[src/rtl/rand_byte_fifo.sv]
// Packs debiased random bits MSB-first into WIDTH-bit words and buffers them in a
// show-ahead FIFO, with a sticky overflow flag and a repetition-count health alarm.
module rand_byte_fifo #(
  parameter int WIDTH     = 8,
  parameter int DEPTH     = 4,
  parameter int REP_LIMIT = 16
) (
  input  logic                     i_clk,
  input  logic                     i_rst_n,
  input  logic                     i_random,
  input  logic                     i_valid,
  input  logic                     i_clear,
  output logic [WIDTH-1:0]         o_data,
  output logic                     o_valid,
  input  logic                     i_ready,
  output logic [$clog2(DEPTH):0]   o_level,
  output logic                     o_overflow,
  output logic                     o_rep_alarm
);

  localparam int AW = $clog2(DEPTH);
  localparam int CW = $clog2(WIDTH);
  localparam int RW = $clog2(REP_LIMIT + 1);

  logic [CW-1:0]    bitcnt;
  logic [WIDTH-1:0] sr;
  logic [WIDTH-1:0] mem [DEPTH];
  logic [AW-1:0]    wr_ptr;
  logic [AW-1:0]    rd_ptr;
  logic [AW:0]      level;
  logic [RW-1:0]    run;
  logic             last_bit;
  logic             overflow;
  logic             rep_alarm;

  logic [WIDTH-1:0] word;
  logic             push;
  logic             pop;
  logic             full;
  logic             wr_en;
  logic [RW-1:0]    run_nxt;

  always_comb begin
    word    = {sr[WIDTH-2:0], i_random};
    push    = i_valid && (bitcnt == CW'(WIDTH - 1));
    pop     = (level != '0) && i_ready;
    full    = (level == (AW + 1)'(DEPTH));
    // A pop in the same cycle frees the slot, so a push into a full FIFO is still accepted.
    wr_en   = push && (!full || pop);
    run_nxt = run;
    if (run == '0 || i_random != last_bit)
      run_nxt = RW'(1);
    else if (run != RW'(REP_LIMIT))
      run_nxt = run + 1'b1;
  end

  always_ff @(posedge i_clk) begin
    if (!i_rst_n || i_clear) begin
      bitcnt    <= '0;
      sr        <= '0;
      wr_ptr    <= '0;
      rd_ptr    <= '0;
      level     <= '0;
      run       <= '0;
      last_bit  <= 1'b0;
      overflow  <= 1'b0;
      rep_alarm <= 1'b0;
    end else begin
      if (i_valid) begin
        sr       <= word;
        bitcnt   <= push ? '0 : bitcnt + 1'b1;
        run      <= run_nxt;
        last_bit <= i_random;
        if (run_nxt == RW'(REP_LIMIT))
          rep_alarm <= 1'b1;
      end
      if (wr_en)
        wr_ptr <= wr_ptr + 1'b1;
      if (pop)
        rd_ptr <= rd_ptr + 1'b1;
      if (wr_en && !pop)
        level <= level + 1'b1;
      else if (pop && !wr_en)
        level <= level - 1'b1;
      if (push && full && !pop)
        overflow <= 1'b1;
    end
  end

  // Word storage carries no reset; emptiness masks stale contents on o_data.
  always_ff @(posedge i_clk) begin
    if (wr_en && i_rst_n && !i_clear)
      mem[wr_ptr] <= word;
  end

  assign o_valid     = (level != '0);
  assign o_data      = o_valid ? mem[rd_ptr] : '0;
  assign o_level     = level;
  assign o_overflow  = overflow;
  assign o_rep_alarm = rep_alarm;

endmodule

[config.mk]
export PLATFORM = asap7
export DESIGN_NAME = rand_byte_fifo
export DESIGN_NICKNAME = d
export VERILOG_FILES = /design/src/rtl/rand_byte_fifo.sv
export SDC_FILE = /design/constraint.sdc
export NUM_CORES = 1
export LEC_CHECK = 0
export ABC_AREA = 1
export BUFFER_PORTS_ARGS = -buffer_cell BUFx2_ASAP7_75t_R
export CORE_MARGIN = 1
export CORE_UTILIZATION = 59
export CORNER = WC
export CTS_CLUSTER_DIAMETER = 40
export DETAILED_ROUTE_END_ITERATION = 7
export GPL_ROUTABILITY_DRIVEN = 1
export MAX_ROUTING_LAYER = M5
export PLACE_DENSITY_LB_ADDON = 0.05
export SLEW_MARGIN = 40
export SYNTH_ARGS = -nofsm -noshare
export SYNTH_HDL_FRONTEND = slang
export SYNTH_SLANG_ARGS = --single-unit
[constraint.sdc]
# times in ps, capacitances in fF
create_clock -name i_clk -period 890 [get_ports i_clk]
set_input_delay 89 -clock i_clk [delete_from_list [all_inputs] [get_ports i_clk]]
set_output_delay 89 -clock i_clk [all_outputs]
set_load 2 [all_outputs]
[asap7_excerpts/config.mk]
# Some lines of asap7/config.mk
# A value set with ?= is a default, which the design's own settings replace.
export DONT_USE_CELLS          = *x1p*_ASAP7* *xp*_ASAP7*
export DONT_USE_CELLS          += SDF* ICG*
export IO_PLACER_H             ?= M4
export IO_PLACER_V             ?= M5
export PLACE_DENSITY ?= 0.60
export MIN_ROUTING_LAYER       ?= M2
export MIN_CLK_ROUTING_LAYER   ?= M4
export MAX_ROUTING_LAYER       ?= M7
[asap7_excerpts/tech.lef]
# Some lines of asap7/lef/asap7_tech_1x_201209.lef
LAYER M2
  TYPE ROUTING ;
  DIRECTION HORIZONTAL ;
  WIDTH 0.018 ;
  PITCH 0.045 0.036 ;
END M2
LAYER M3
  TYPE ROUTING ;
  DIRECTION VERTICAL ;
  PITCH 0.036 ;
  WIDTH 0.018 ;
END M3
LAYER M4
  TYPE ROUTING ;
  DIRECTION HORIZONTAL ;
  PITCH 0.048 ;
  WIDTH 0.024 ;
END M4
LAYER M5
  TYPE ROUTING ;
  DIRECTION VERTICAL ;
  PITCH 0.048 ;
  WIDTH 0.024 ;
END M5
LAYER M6
  TYPE ROUTING ;
  DIRECTION HORIZONTAL ;
  PITCH 0.064 ;
  WIDTH 0.032 ;
END M6
LAYER M7
  TYPE ROUTING ;
  DIRECTION VERTICAL ;
  PITCH 0.064 ;
  WIDTH 0.032 ;
  TYPE ROUTING ;
  DIRECTION VERTICAL ;
END M7
# Some lines of asap7/lef/asap7sc7p5t_28_R_1x_220121a.lef
SITE asap7sc7p5t
  CLASS CORE ;
  SIZE 0.054 BY 0.270 ;
END asap7sc7p5t
[asap7_excerpts/setRC.tcl]
# Some lines of asap7/setRC.tcl
# Resistance in kohm and capacitance in fF, per um of wire. Final timing uses extracted values instead.
set_layer_rc -layer M2 -resistance 4.62311E-02 -capacitance 1.84542E-01
set_layer_rc -layer M3 -resistance 3.63251E-02 -capacitance 1.53955E-01
set_layer_rc -layer M4 -resistance 2.03083E-02 -capacitance 1.89434E-01
set_layer_rc -layer M5 -resistance 1.93005E-02 -capacitance 1.71593E-01
set_layer_rc -layer M6 -resistance 1.18619E-02 -capacitance 1.76146E-01
set_layer_rc -layer M7 -resistance 1.25311E-02 -capacitance 1.47030E-01
set_wire_rc -signal -resistance 3.23151E-02 -capacitance 1.73323E-01
set_wire_rc -clock -resistance 5.13971E-02 -capacitance 1.44549E-01
[asap7_excerpts/cells.lib]
/* An excerpt, not the whole library; the values are those that the flow read. Cells: for some kinds
   of gate, the type with the most total area after synthesis of the first run. It also covers part
   of the worst setup path after synthesis of the first run. Some of that path's arcs have their
   delay table, with only the index points near the path's slews and loads. Of an arc's conditions,
   only those that set its delay on the path are kept. All files have the units and conditions of
   the first. Other cells, attributes and tables are omitted. */
/* asap7/lib/NLDM/asap7sc7p5t_AO_RVT_SS_nldm_211120.lib.gz */
library (asap7sc7p5t_AO_RVT_SS_nldm_211120) {
  delay_model : table_lookup;
  capacitive_load_unit (1,ff);
  leakage_power_unit : "1pW";
  time_unit : "1ps";
  voltage_unit : "1V";
  nom_temperature : 100;
  nom_voltage : 0.63;
  operating_conditions (PVT_0P63V_100C) {
    process : 1;
    temperature : 100;
    voltage : 0.63;
  }
  lu_table_template (delay_template_7x7_x1) {
    variable_1 : input_net_transition;
    variable_2 : total_output_net_capacitance;
  }
  cell (AO21x1_ASAP7_75t_R) {
    area : 0.08748;
    pin (Y) {
      direction : output;
      function : "(A1 * A2) + (B)";
      timing () {
        related_pin : "B";
        timing_sense : positive_unate;
        timing_type : combinational;
        when : "(!A1 * A2)";
        cell_fall (delay_template_7x7_x1) {
          index_1 ("10, 20, 40");
          index_2 ("0.72, 1.44");
          values ( \
            "32.5565, 37.1781", \
            "34.9007, 39.5338", \
            "39.6074, 44.2429" \
          );
        }
      }
    }
    pin (A1) {
      direction : input;
      capacitance : 0.514506;
    }
    pin (A2) {
      direction : input;
      capacitance : 0.528252;
    }
    pin (B) {
      direction : input;
      capacitance : 0.529141;
    }
  }
  cell (AOI21x1_ASAP7_75t_R) {
    area : 0.11664;
    leakage_power () {
      value : 1808.77;
    }
    pin (Y) {
      direction : output;
      function : "(!A1 * !B) + (!A2 * !B)";
    }
    pin (A1) {
      direction : input;
      capacitance : 1.02945;
    }
    pin (A2) {
      direction : input;
      capacitance : 0.885352;
    }
    pin (B) {
      direction : input;
      capacitance : 1.06635;
    }
  }
}
/* asap7/lib/NLDM/asap7sc7p5t_INVBUF_RVT_SS_nldm_220122.lib.gz */
library (asap7sc7p5t_INVBUF_RVT_SS_nldm_211120) {
  lu_table_template (delay_template_7x7_x1) {
    variable_1 : input_net_transition;
    variable_2 : total_output_net_capacitance;
  }
  cell (BUFx2_ASAP7_75t_R) {
    area : 0.0729;
    pin (Y) {
      direction : output;
      function : "A";
      timing () {
        related_pin : "A";
        timing_sense : positive_unate;
        timing_type : combinational;
        cell_fall (delay_template_7x7_x1) {
          index_1 ("40, 80");
          index_2 ("2.88, 5.76, 11.52");
          values ( \
            "44.6455, 52.5143, 66.8659", \
            "56.051, 64.2226, 78.8034" \
          );
        }
      }
    }
    pin (A) {
      direction : input;
      capacitance : 0.5065;
    }
  }
  cell (INVx1_ASAP7_75t_R) {
    area : 0.04374;
    pin (Y) {
      direction : output;
      function : "!A";
      timing () {
        related_pin : "A";
        timing_sense : negative_unate;
        timing_type : combinational;
        cell_fall (delay_template_7x7_x1) {
          index_1 ("20, 40, 80");
          index_2 ("2.88, 5.76, 11.52");
          values ( \
            "24.2587, 38.2193, 66.037", \
            "31.9242, 45.8725, 73.6283", \
            "44.0278, 61.344, 89.3587" \
          );
        }
      }
    }
    pin (A) {
      direction : input;
      capacitance : 0.578766;
    }
  }
}
/* asap7/lib/NLDM/asap7sc7p5t_OA_RVT_SS_nldm_211120.lib.gz */
library (asap7sc7p5t_OA_RVT_SS_nldm_211120) {
  cell (OAI21x1_ASAP7_75t_R) {
    area : 0.11664;
    leakage_power () {
      value : 1909.21;
    }
    pin (Y) {
      direction : output;
      function : "(!A1 * !A2) + (!B)";
    }
    pin (A1) {
      direction : input;
      capacitance : 1.02824;
    }
    pin (A2) {
      direction : input;
      capacitance : 0.874367;
    }
    pin (B) {
      direction : input;
      capacitance : 1.16756;
    }
  }
}
/* asap7/lib/NLDM/asap7sc7p5t_SEQ_RVT_SS_nldm_220123.lib */
library (asap7sc7p5t_SEQ_RVT_SS_nldm_220123) {
  lu_table_template (delay_template_7x7) {
    variable_1 : input_net_transition;
    variable_2 : total_output_net_capacitance;
  }
  cell (DFFHQNx1_ASAP7_75t_R) {
    area : 0.2916;
    leakage_power () {
      value : 3148.24;
    }
    pin (QN) {
      direction : output;
      function : "IQN";
      timing () {
        related_pin : "CLK";
        timing_sense : non_unate;
        timing_type : rising_edge;
        cell_rise (delay_template_7x7) {
          index_1 ("5, 10, 20");
          index_2 ("2.88, 5.76");
          values ( \
            "89.0468, 110.158", \
            "90.8545, 111.962", \
            "94.5251, 115.641" \
          );
        }
      }
    }
    pin (CLK) {
      direction : input;
      capacitance : 0.446638;
    }
    pin (D) {
      direction : input;
      capacitance : 0.524726;
    }
    ff (IQN,IQNN) {
      clocked_on : "CLK";
      next_state : "!D";
    }
  }
}
/* asap7/lib/NLDM/asap7sc7p5t_SIMPLE_RVT_SS_nldm_211120.lib.gz */
library (asap7sc7p5t_SIMPLE_RVT_SS_nldm_211120) {
  cell (NAND2x1_ASAP7_75t_R) {
    area : 0.08748;
    leakage_power () {
      value : 1019.9;
    }
    pin (Y) {
      direction : output;
      function : "(!A) + (!B)";
    }
    pin (A) {
      direction : input;
      capacitance : 0.924899;
    }
    pin (B) {
      direction : input;
      capacitance : 0.924444;
    }
  }
}
======== Word level (Yosys, flattened, before mapping) ========
Memory sizes are Yosys's and may differ from the RTL's. A register that Yosys moved wholly into a read port is not among the register bits.
Cells that the tools add are included.
word-level totals
  bits in registers ....................... 25
  RAM bits ................................ 32
  output and inout bits ................... 14
  memories ................................ 1
cells by class
  add/sub/neg operators ................... 6
  equal/unequal tests ..................... 5
  muxes and demuxes ....................... 10
  reduce and logical (&&, ||, !) cells .... 21
memory list
  name  depth  width  read ports  clocked after memory_dff  write ports  RTL line  source
  mem   4      8      1           1                         1            27        logic [WIDTH-1:0] mem [DEPTH];
operators by type and width
  operator               number
  $mux W5                2
  $logic_and A1 B1 Y1    9
  $mux W3                3
  $mux W8                1
  $add A3 B1 Y3 const B  2
  $eq A3 B3 Y1 const B   2
  $add A5 B1 Y5 const B  1
  $eq A5 B5 Y1 const B   1
  $logic_not A1 Y1       5
  $logic_not A5 Y1       1
  $ne A5 B5 Y1 const B   1
  $add A2 B1 Y2 const B  2
  $mux W2                2
  $logic_or A1 B1 Y1     3
  $reduce_bool A3 Y1     1
  $sub A3 B1 Y3 const B  1
  $mux W1                2
  $reduce_and A2 Y1      1
  $reduce_bool A2 Y1     1
  $ne A1 B1 Y1           1

======== Longest topological paths before layout ========
Gate-level depths: netlist of the first run.
  depth in word-level cells ............... 8
  mapped depth ............................ 9
  depth with buffers taken out ............ 8

======== Least setup slack after synthesis of the first run ========
OpenSTA, ideal clock, no wires.
  path type ............................... register to output
  start point ............................. register (tool-made name)
  end point ............................... output o_data[5]
  data arrival time ....................... 296.7 ps
  path slack .............................. 504.3 ps
  stages on the path, launching flop included .. 6
  path buffers ............................ 1
  cell sequence ........................... DFFHQNx1 > INVx1 > BUFx2 > AO21x1 > AO21x1 > AOI21x1
RTL lines
  item              RTL line  source
  end: declaration  13        output logic [WIDTH-1:0] o_data,

======== The excerpt's cells in the synthesized netlist of the first run ========
instances and area
  cell              number  total area (um2)
  DFFHQNx1          58      16.913
  AOI21x1           28      3.266
  NAND2x1           37      3.237
  AO21x1            35      3.062
  OAI21x1           24      2.799
  INVx1             45      1.968
  BUFx2             15      1.094
  other types (18)  98      11.154
  all cells         340     43.492

======== Cell delays on the worst setup path before layout of the first run ========
OpenSTA, ideal clock, no wires.
start of the path
  path type ............................... register to output
  clock arrival at the launching flip-flop .. 0.0 ps
arc by arc
  cell      timing arc  edges       input transition (ps)  fanout  load (fF)  cell delay (ps)
  DFFHQNx1  CLK->QN     rise->rise  0.0                    8       4.25       97.3
  INVx1     A->Y        rise->fall  77.1                   7       3.55       47.1
  BUFx2     A->Y        fall->fall  51.9                   10      5.24       54.6
  AO21x1    A1->Y       fall->fall  33.8                   1       0.53       36.9
  AO21x1    B->Y        fall->fall  13.8                   1       0.88       34.5
  AOI21x1   A2->Y       fall->rise  17.3                   1       2.00       26.3
end of the path
  data arrival time ....................... 296.7 ps
  required time ........................... 801.0 ps
  path slack .............................. 504.3 ps

==> impl_metrics.json, run 1 <==
{
  "outcome": "completed",
  "first_global_vias": 2506,
  "multi_input_area_um2": 21.8,
  "cp.required_ps": 801,
  "ios": 20,
  "clockBufferDepth": 2,
  "use_m3_pct": 15.3,
  "critPathArrivalTime_ps": 502,
  "drive_gt1_share_pct": 24.4,
  "regArea_um2": 16.9,
  "initial_utilization_pct": 60.9,
  "first_pass_iters": 3,
  "fmax_mhz": 1690,
  "tightest_slew_ps": 176,
  "cp-start-kind": "register",
  "synth_comb_area_leader": "compound AO/OA/AOI/OAI gates",
  "grt.busiest_layer": "M2",
  "grt_use_m2_pct": 17.7,
  "post-dp-hpwl_um": 496,
  "powerDensity_nw_per_um2": 2880,
  "cp_top_family": "buffers and inverters",
  "die_height_um": 10.6,
  "synth.area.top_cells": "DFFHQNx1, AOI21x1, NAND2x1, AO21x1, OAI21x1",
  "synth_nets": 346,
  "synth_xor_xnor_area_share_pct": 1.48,
  "critPathBufInv": 4,
  "ys_seq_area_share_pct": 38.9,
  "hold_path.class": "input pin to register",
  "maxCapViolations": 0,
  "min_period_ps": 591,
  "post-route-drc-count": 0,
  "ir_drop_uv": 879,
  "cts_resized": 0,
  "slew_headroom_pct": 45.0,
  "clk_pin_slew_ps": 50,
  "slowest_delay_ps": 100,
  "clock-sinks": 58,
  "fin_nets": 366,
  "dieWidth_um": 10.6,
  "place.gp.congestion": 0.530,
  "ant_nets": 0,
  "internal-power_uw": 109,
  "ys_warn_count": 1,
  "cts_root_buf": "BUFx2",
  "grt_usage_pct": 10.1,
  "synth_area_um2": 43.5,
  "drt-initial-drc-count": 27,
  "synth-simple-area-share_pct": 22.6,
  "worst_slack_ps": 299,
  "cpMaxStageDelayCell": "DFFHQNx1",
  "slew_violations": 0,
  "tritoncts": "done",
  "antenna_cells": 0,
  "cts_hold_buffers": 0,
  "area_growth_pct": 9.76,
  "synthTopCellsByCount": "DFFHQNx1, INVx1, NAND2x1, AO21x1, AOI21x1",
  "crit_fanout": 16,
  "combPwrFrac_pct": 4.4,
  "switching_share_pct": 20.4,
  "setup_viol": 0,
  "synthAdderAreaFrac_pct": 0,
  "rsz0062_at_grt": "no",
  "hold_viol_final": 0,
  "clock_power_share_pct": 50.6,
  "tns_ps": 0,
  "nFillCells": 396,
  "yosysUniqueCellTypes": 25,
  "cts_setup_buffers": 0,
  "power.leakage_uw": 0.643,
  "avgViaCountPerCell": 6.06,
  "grt_pass1_wl_um": 1110,
  "m4_usage_pct": 1.89,
  "worstPathCellList": "BUFx3 > BUFx3 > INVx1 > AO21x1 > AO21x1 > AOI21x1 > BUFx2",
  "grt_max_degree": 17,
  "final-instance-count-excl-fill": 427,
  "core_um2": 71.4,
  "synth_seq_cells": 58,
  "dp_slack_ps": 376,
  "yosys.area.top_type": "DFFHQNx1",
  "syn_inst": 340,
  "cts_buffers": 9,
  "yosysMostFrequentCell": "DFFHQNx1",
  "drt-wirelength-per-cell_um": 1.53,
  "timing.final.crit_share_pct": 66.4,
  "dpl_cell_area_um2": 45.1,
  "seq_power_share_pct": 45.0,
  "port_buffers": 19,
  "clk_latency_ps": 95,
  "routed_wl_um": 652,
  "rows": 31,
  "dieArea_um2": 112,
  "vias": 2589,
  "synth_ff_type": "DFFHQNx1",
  "p_sw_uw": 28.0,
  "dp.cells": 411,
  "cp-end-kind": "primary output",
  "fin_worst_skew_ps": 9.57,
  "netlist.area_leader.share_pct": 38.9,
  "final_cell_area_um2": 47.7,
  "synth_compound_area_share_pct": 25.9,
  "ctsHtreeMaxLevel": 3,
  "path_class": "register to primary output",
  "avgSynthCellArea_um2": 0.128,
  "async_flop_share_pct": 0,
  "grt.overflow.total": 0
}
registers in the layout (all words and copies together), names as in the netlist, named ones only:
register,count
wr_ptr,2
run,5
o_rep_alarm,1
o_level,3
o_overflow,1
bitcnt,3
sr,7
rd_ptr,2
mem,32
per-layer routing:
layer	wire length, um	vias to the layer above	part of all wire [%]
M7	0	-	0
M6	0	0	0
M5	19	0	2.9
M4	28	21	4.3
M3	327	72	50
M2	276	1369	42
M1	-	1127	-
tightest hold or removal path: stages:
cell	delay, ps
BUFx2	36
NOR2x1	21
AOI21x1	13
layout make-up:
type                            instances  share of cell area [%]
Multi-Input combinational cell        212                    45.6
Sequential cell                        58                    35.4
Inverter                               47                    4.40
Timing Repair Buffer                   32                    5.22
Tap cell                               62                    3.79
Clock buffer                           14                    5.28
Clock inverter                          2                   0.305
final timing paths:
path,end,slack [ps],cells after the start,startpoint
worst min-delay path,mem[1][0]$_DFFE_PP_,37,3,i_random
worst min register to register,mem[3][2]$_DFFE_PP_,77,1,sr[1]$_SDFFE_PP0P_
worst max-delay path,o_data[1],299,7,register
worst max register to register,mem[1][7]$_DFFE_PP_,445,9,bitcnt[0]$_SDFFE_PP0P_
kinds of logic after synthesis:
family          after synthesis
buf+inv                      70
flops                        58
xor+xnor                      4
compound gates              107
simple gates                101
placed cells by master (no fill, tap or decap), drive strengths merged, types with 3 or more instances in the layout:
cell type and instances:
AO21 35, OR3 7, XOR2 3, NAND3 4, NOR2 27, OA21 15, NAND2 47, BUF 46
DFFHQN 58, OAI21 24, AND3 10, AOI21 28, INV 49, OR2 3, OA211 4
power groups by stage:
stage | combinational [uW] | sequential (uW) | clock, uW
2_1_floorplan | 5.72 | 64.1 | 0
3_3_place_gp | 5.84 | 64.4 | 0
3_5_place_dp | 6.06 | 64.4 | 0
4_1_cts | 6.11 | 61.8 | 69.7
5_1_grt | 6.42 | 61.8 | 72.0
6_report | 6.07 | 61.8 | 69.4
per-stage QoR:
stage / util, % / hold WS, ps / power, uW
after CTS: 66.8 / 35.7 / 138
final: 66.8 / 37.3 / 137
after global routing: 66.8 / 31.3 / 140
after global placement: 61.8 / 77.7 / 70.3
after detailed placement: 63.1 / 79.1 / 70.5
after floorplan: - / 75.5 / 69.8
Power figures use the tool's default switching activity.
==> inputs of run 2 (changes only) <==
- CORE_UTILIZATION: 59 -> 55
- clock period: 890 -> 480 ps (I/O delays scaled with it)
==> impl_metrics.json, run 2 (same netlist as run 1, synthesis figures left out) <==
{
  "outcome": "completed",
  "setup_viol": 0,
  "dpl_cell_area_um2": 44.7,
  "wl_m3_um": 314,
  "reg.largest.list": "mem (32), sr (7), run (5)",
  "ios": 20,
  "clk_pin_slew_ps": 39,
  "area_growth_pct": 5.46,
  "holdPathStages": 3,
  "dieArea_um2": 119,
  "drive_gt1_share_pct": 23.3,
  "m4_length_um": 27,
  "drt-initial-drc-count": 34,
  "critPathLaunch": "o_level[1]$_SDFFE_PP0P_",
  "clock-sinks": 58,
  "fin_worst_skew_ps": 6.66,
  "r2r.worst_path.cells": 8,
  "grt.overflow.total": 0,
  "fmax_mhz": 2230,
  "tightest_slew_ps": 174,
  "grt_usage_pct": 9.16,
  "first_pass_iters": 3,
  "final_common_cell": "DFFHQNx1",
  "powerDensity_nw_per_um2": 4030,
  "routed_wl_um": 633,
  "slowest_delay_ps": 107,
  "cts_root_buf": "BUFx2",
  "ant_nets": 0,
  "core_um2": 76.5,
  "avgViaCountPerCell": 6.04,
  "highest_layer": "M5",
  "cts_buffers": 9,
  "grt_max_degree": 23,
  "first_global_vias": 2466,
  "nFillCells": 451,
  "clk_latency_ps": 88,
  "ir_drop_uv": 994,
  "cp_top_family": "simple AND/OR/NAND/NOR gates",
  "rows": 32,
  "critPathBufInv": 1,
  "layout_common_cells": "DFFHQNx1, INVx1, BUFx2",
  "maxCapViolations": 0,
  "path_class": "register to primary output",
  "timing.final.crit_share_pct": 93.2,
  "antenna_cells": 0,
  "grt_pass1_wl_um": 1080,
  "worstPathCellList": "NAND2x2 > NOR2x1 > AOI21x1 > BUFx2",
  "cp-start-kind": "register",
  "hold_path.startpoint": "i_ready",
  "largest_reg_flops": 32,
  "hold_path.class": "input pin to register",
  "reg2reg_slack_ps": 71,
  "tritoncts": "done",
  "final_cell_area_um2": 45.9,
  "dieWidth_um": 10.9,
  "port_buffers": 19,
  "initial_utilization_pct": 56.8,
  "min_to": "o_level[1]$_SDFFE_PP0P_",
  "slew_violations": 0,
  "min_period_ps": 447,
  "rr_endpoint": "mem[3][4]$_DFFE_PP_",
  "critPathArrivalTime_ps": 399,
  "regMostFlops": "mem",
  "r2r-start": "o_level[0]$_SDFFE_PP0P_",
  "ctsHtreeMaxLevel": 3,
  "crit_fanout": 9,
  "post-route-drc-count": 0,
  "die_height_um": 10.9,
  "vias": 2559,
  "slew_headroom_pct": 45.6,
  "post-dp-hpwl_um": 474,
  "wl_m2_um": 274,
  "cp-end-kind": "primary output",
  "fin_nets": 363,
  "tns_ps": 0,
  "rsz0062_at_grt": "no",
  "power.leakage_uw": 0.594,
  "place.gp.congestion": 0.537,
  "cp.required_ps": 432,
  "cpMaxStageDelayCell": "DFFHQNx1",
  "hold_viol_final": 0,
  "clockBufferDepth": 2,
  "drt-wirelength-per-cell_um": 1.49
}
==> run 2: cell types whose count changed in the layout (fill, tap and decap cells not counted), sizes merged <==
cell / change
BUF: -3
INV: -2
==> run 2: per-layer routing <==
layer,vias up,track usage (%)
M6,0,-
M2,1355,15.6
M3,68,14.2
M1,1119,-
M5,0,2.88
M4,17,1.64
M7,-,-
==> run 2: stage by stage <==
step                      setup WS, ps  power [uW]  utilization [%]  hold WS, ps  instances
final                             32.5         185             59.9         11.3        424
after global routing              4.59         191             59.9         1.69        424
after floorplan                    110         129                -         67.5        340
after global placement            84.8         130             58.4         78.0        408
after detailed placement          81.9         130             58.4         78.8        408
after CTS                         22.1         186             59.8        0.381        422
==> run 2: layout make-up <==
class | instances | area, um^2 | share of cell area [%]
multi-input cells | 212 | 21.8 | 47.4
inverters | 47 | 2.10 | 4.58
clock buffers | 14 | 1.06 | 2.32
flip-flops and latches | 58 | 16.9 | 36.9
repair buffers | 29 | 2.17 | 4.74
well taps | 64 | 1.87 | 4.07
==> run 2: repair_timing <==
| item | in CTS | in global routing |
|---|---|---|
| gates resized for setup | 0 | 0 |
| hold buffers | 0 | 2 |
| hold endpoints to repair | 0 | 3 |
| setup buffers | 0 | 0 |
==> run 2: worst max path at each step <==
stage                                endpoint  slack (ps)  cells after the start
final                               o_data[3]          33                      4
after global routing                o_data[3]           5                      4
after detailed placement  mem[1][0]$_DFFE_PP_          82                      8
after floorplan           mem[0][0]$_DFFE_PP_         110                      8
after CTS                           o_data[3]          22                      4
after global placement    mem[1][4]$_DFFE_PP_          85                      8
==> run 2: report_power, final <==
part           switching (uW)  total (uW)  internal (uW)  leakage (uW)
Clock                    35.5        59.4           23.8        0.0141
Sequential               1.53         115            113         0.159
Combinational            6.05        10.8           4.36         0.421
Total                    43.1         185            141         0.594
==> run 2: worst register-to-register path: stages, from the launching register on <==
cell and delay (ps):
DFFHQNx1 107, NAND2x2 42, INVx3 24, NAND2x2 29
NAND2x2 28, OR3x1 47, BUFx3 59, NAND2x1 45
OAI21x1 21
==> inputs of run 3 (changes only) <==
- clock period: 480 -> 400 ps (I/O delays scaled with it)
==> impl_metrics.json, run 3 (same netlist as run 1, synthesis figures left out) <==
{
  "cp.required_ps": 360,
  "dpl_cell_area_um2": 44.9,
  "port_buffers": 19,
  "first_pass_iters": 5,
  "ios": 20,
  "final_cell_area_um2": 47.5,
  "worstPathCellList": "BUFx3 > AO21x1 > AO21x1 > AOI21x1 > BUFx3",
  "rows": 32,
  "dieArea_um2": 119,
  "hold_viol_final": 0,
  "rsz0062_at_grt": "yes",
  "grt_max_degree": 23,
  "crit_fanout": 8,
  "regMostFlops": "mem",
  "tightest_slew_ps": 124,
  "cp-end-kind": "primary output",
  "post-dp-hpwl_um": 483,
  "min_period_ps": 402,
  "path_class": "register to primary output",
  "clock-sinks": 58,
  "first_global_vias": 2569,
  "multi_input_area_um2": 21.8,
  "routed_wl_um": 677,
  "initial_utilization_pct": 56.8,
  "post-route-drc-count": 0,
  "powerDensity_nw_per_um2": 4980,
  "worst_slack_ps": -2.21,
  "timing.hold.ws_ps": 15.0,
  "violations": "negative setup slack",
  "final_common_cell": "DFFHQNx1",
  "drt-initial-drc-count": 48,
  "grt_usage_pct": 9.70,
  "reg.largest.list": "mem (32), sr (7), run (5)",
  "ant_nets": 0,
  "cp-start-kind": "register",
  "tritoncts": "done",
  "critPathArrivalTime_ps": 362,
  "vias": 2685,
  "antenna_cells": 0,
  "hold_path.class": "input pin to register",
  "final-instance-count-excl-fill": 438,
  "die_height_um": 10.9,
  "ctsHtreeMaxLevel": 3,
  "ir_drop_uv": 1210,
  "drt-wirelength-per-cell_um": 1.55,
  "layout_common_cells": "DFFHQNx1, INVx1, BUFx2",
  "grt.overflow.total": 0,
  "cpMaxStageDelayCell": "DFFHQNx1",
  "clockBufferDepth": 2,
  "power.leakage_uw": 0.639,
  "dieWidth_um": 10.9,
  "area_growth_pct": 9.12,
  "timing.final.crit_share_pct": 101,
  "cts_buffers": 9,
  "slowest_delay_ps": 96,
  "core_um2": 76.5,
  "drive_gt1_share_pct": 26.5,
  "clk_pin_slew_ps": 46,
  "outcome": "complete, but fails checks",
  "avgViaCountPerCell": 6.13,
  "tns_ps": -5.56,
  "fin_nets": 375,
  "setup_viol": 4,
  "clk_latency_ps": 90,
  "regArea_um2": 16.9,
  "maxCapViolations": 0,
  "slew_headroom_pct": 61.1,
  "dp.cells": 411,
  "largest_reg_flops": 32,
  "place.gp.congestion": 0.522,
  "slew_violations": 0,
  "grt_pass1_wl_um": 1160,
  "cts_root_buf": "BUFx2",
  "fin_worst_skew_ps": 8.62,
  "fmax_mhz": 2490,
  "nFillCells": 436
}
run 3: power breakdown:
part           leakage (uW)  internal [uW]  switching (uW)
clock                0.0204           39.2            46.2
combinational         0.460           5.42            7.55
sequential            0.159            135            1.80
run 3: layer usage:
layer | wire length, um | vias to the layer above | global-route usage [%] | part of all wire [%]
M5 | 17 | 0 | 2.53 | 2.5
M1 | - | 1145 | - | -
M6 | 0 | 0 | - | 0
M4 | 31 | 20 | 1.87 | 4.6
M3 | 337 | 89 | 14.8 | 50
M7 | 0 | - | - | 0
M2 | 290 | 1431 | 17.0 | 43
run 3: worst max-delay path, delay by kind of cell (launching register included):
| family | cells | cell delay, ps |
|---|---|---|
| DFF | 1 | 96 |
| AOI/OAI and AO/OA | 3 | 93 |
| buffers and inverters | 2 | 81 |
run 3: layout make-up:
class,instances,share of cell area [%]
clock buffer,15,2.76
timing repair buffer,41,7.22
tap,64,3.93
sequential,58,35.6
multi-input combinational,212,45.8
clock inverter,1,0.154
inverter,47,4.45
run 3: per-stage QoR:
step	worst slack (ps)	util, %	power (uW)
after floorplan	29.9	-	155
after global placement	7.79	58.7	156
after detailed placement	4.21	58.7	156
after CTS	-7.40	61.4	238
after global routing	-21.9	62.0	244
final	-2.21	62.0	236
run 3: final timing paths:
| check | startpoint | endpoint | slack [ps] | cells past startpoint |
|---|---|---|---|---|
| max | register | o_data[4] | -2 | 5 |
| min | i_valid | bitcnt[0]$_SDFFE_PP0P_ | 15 | 4 |
| max reg2reg | bitcnt[0]$_SDFFE_PP0P_ | mem[3][3]$_DFFE_PP_ | 19 | 8 |
| min reg2reg | mem[1][5]$_DFFE_PP_ | mem[1][5]$_DFFE_PP_ | 77 | 1 |
run 3: repair_timing:
item	CTS	global route
gates resized for setup	11	8
hold buffers	3	0
endpoints found under the setup margin	31	34
endpoints found under the hold margin	7	0
setup buffers	3	5
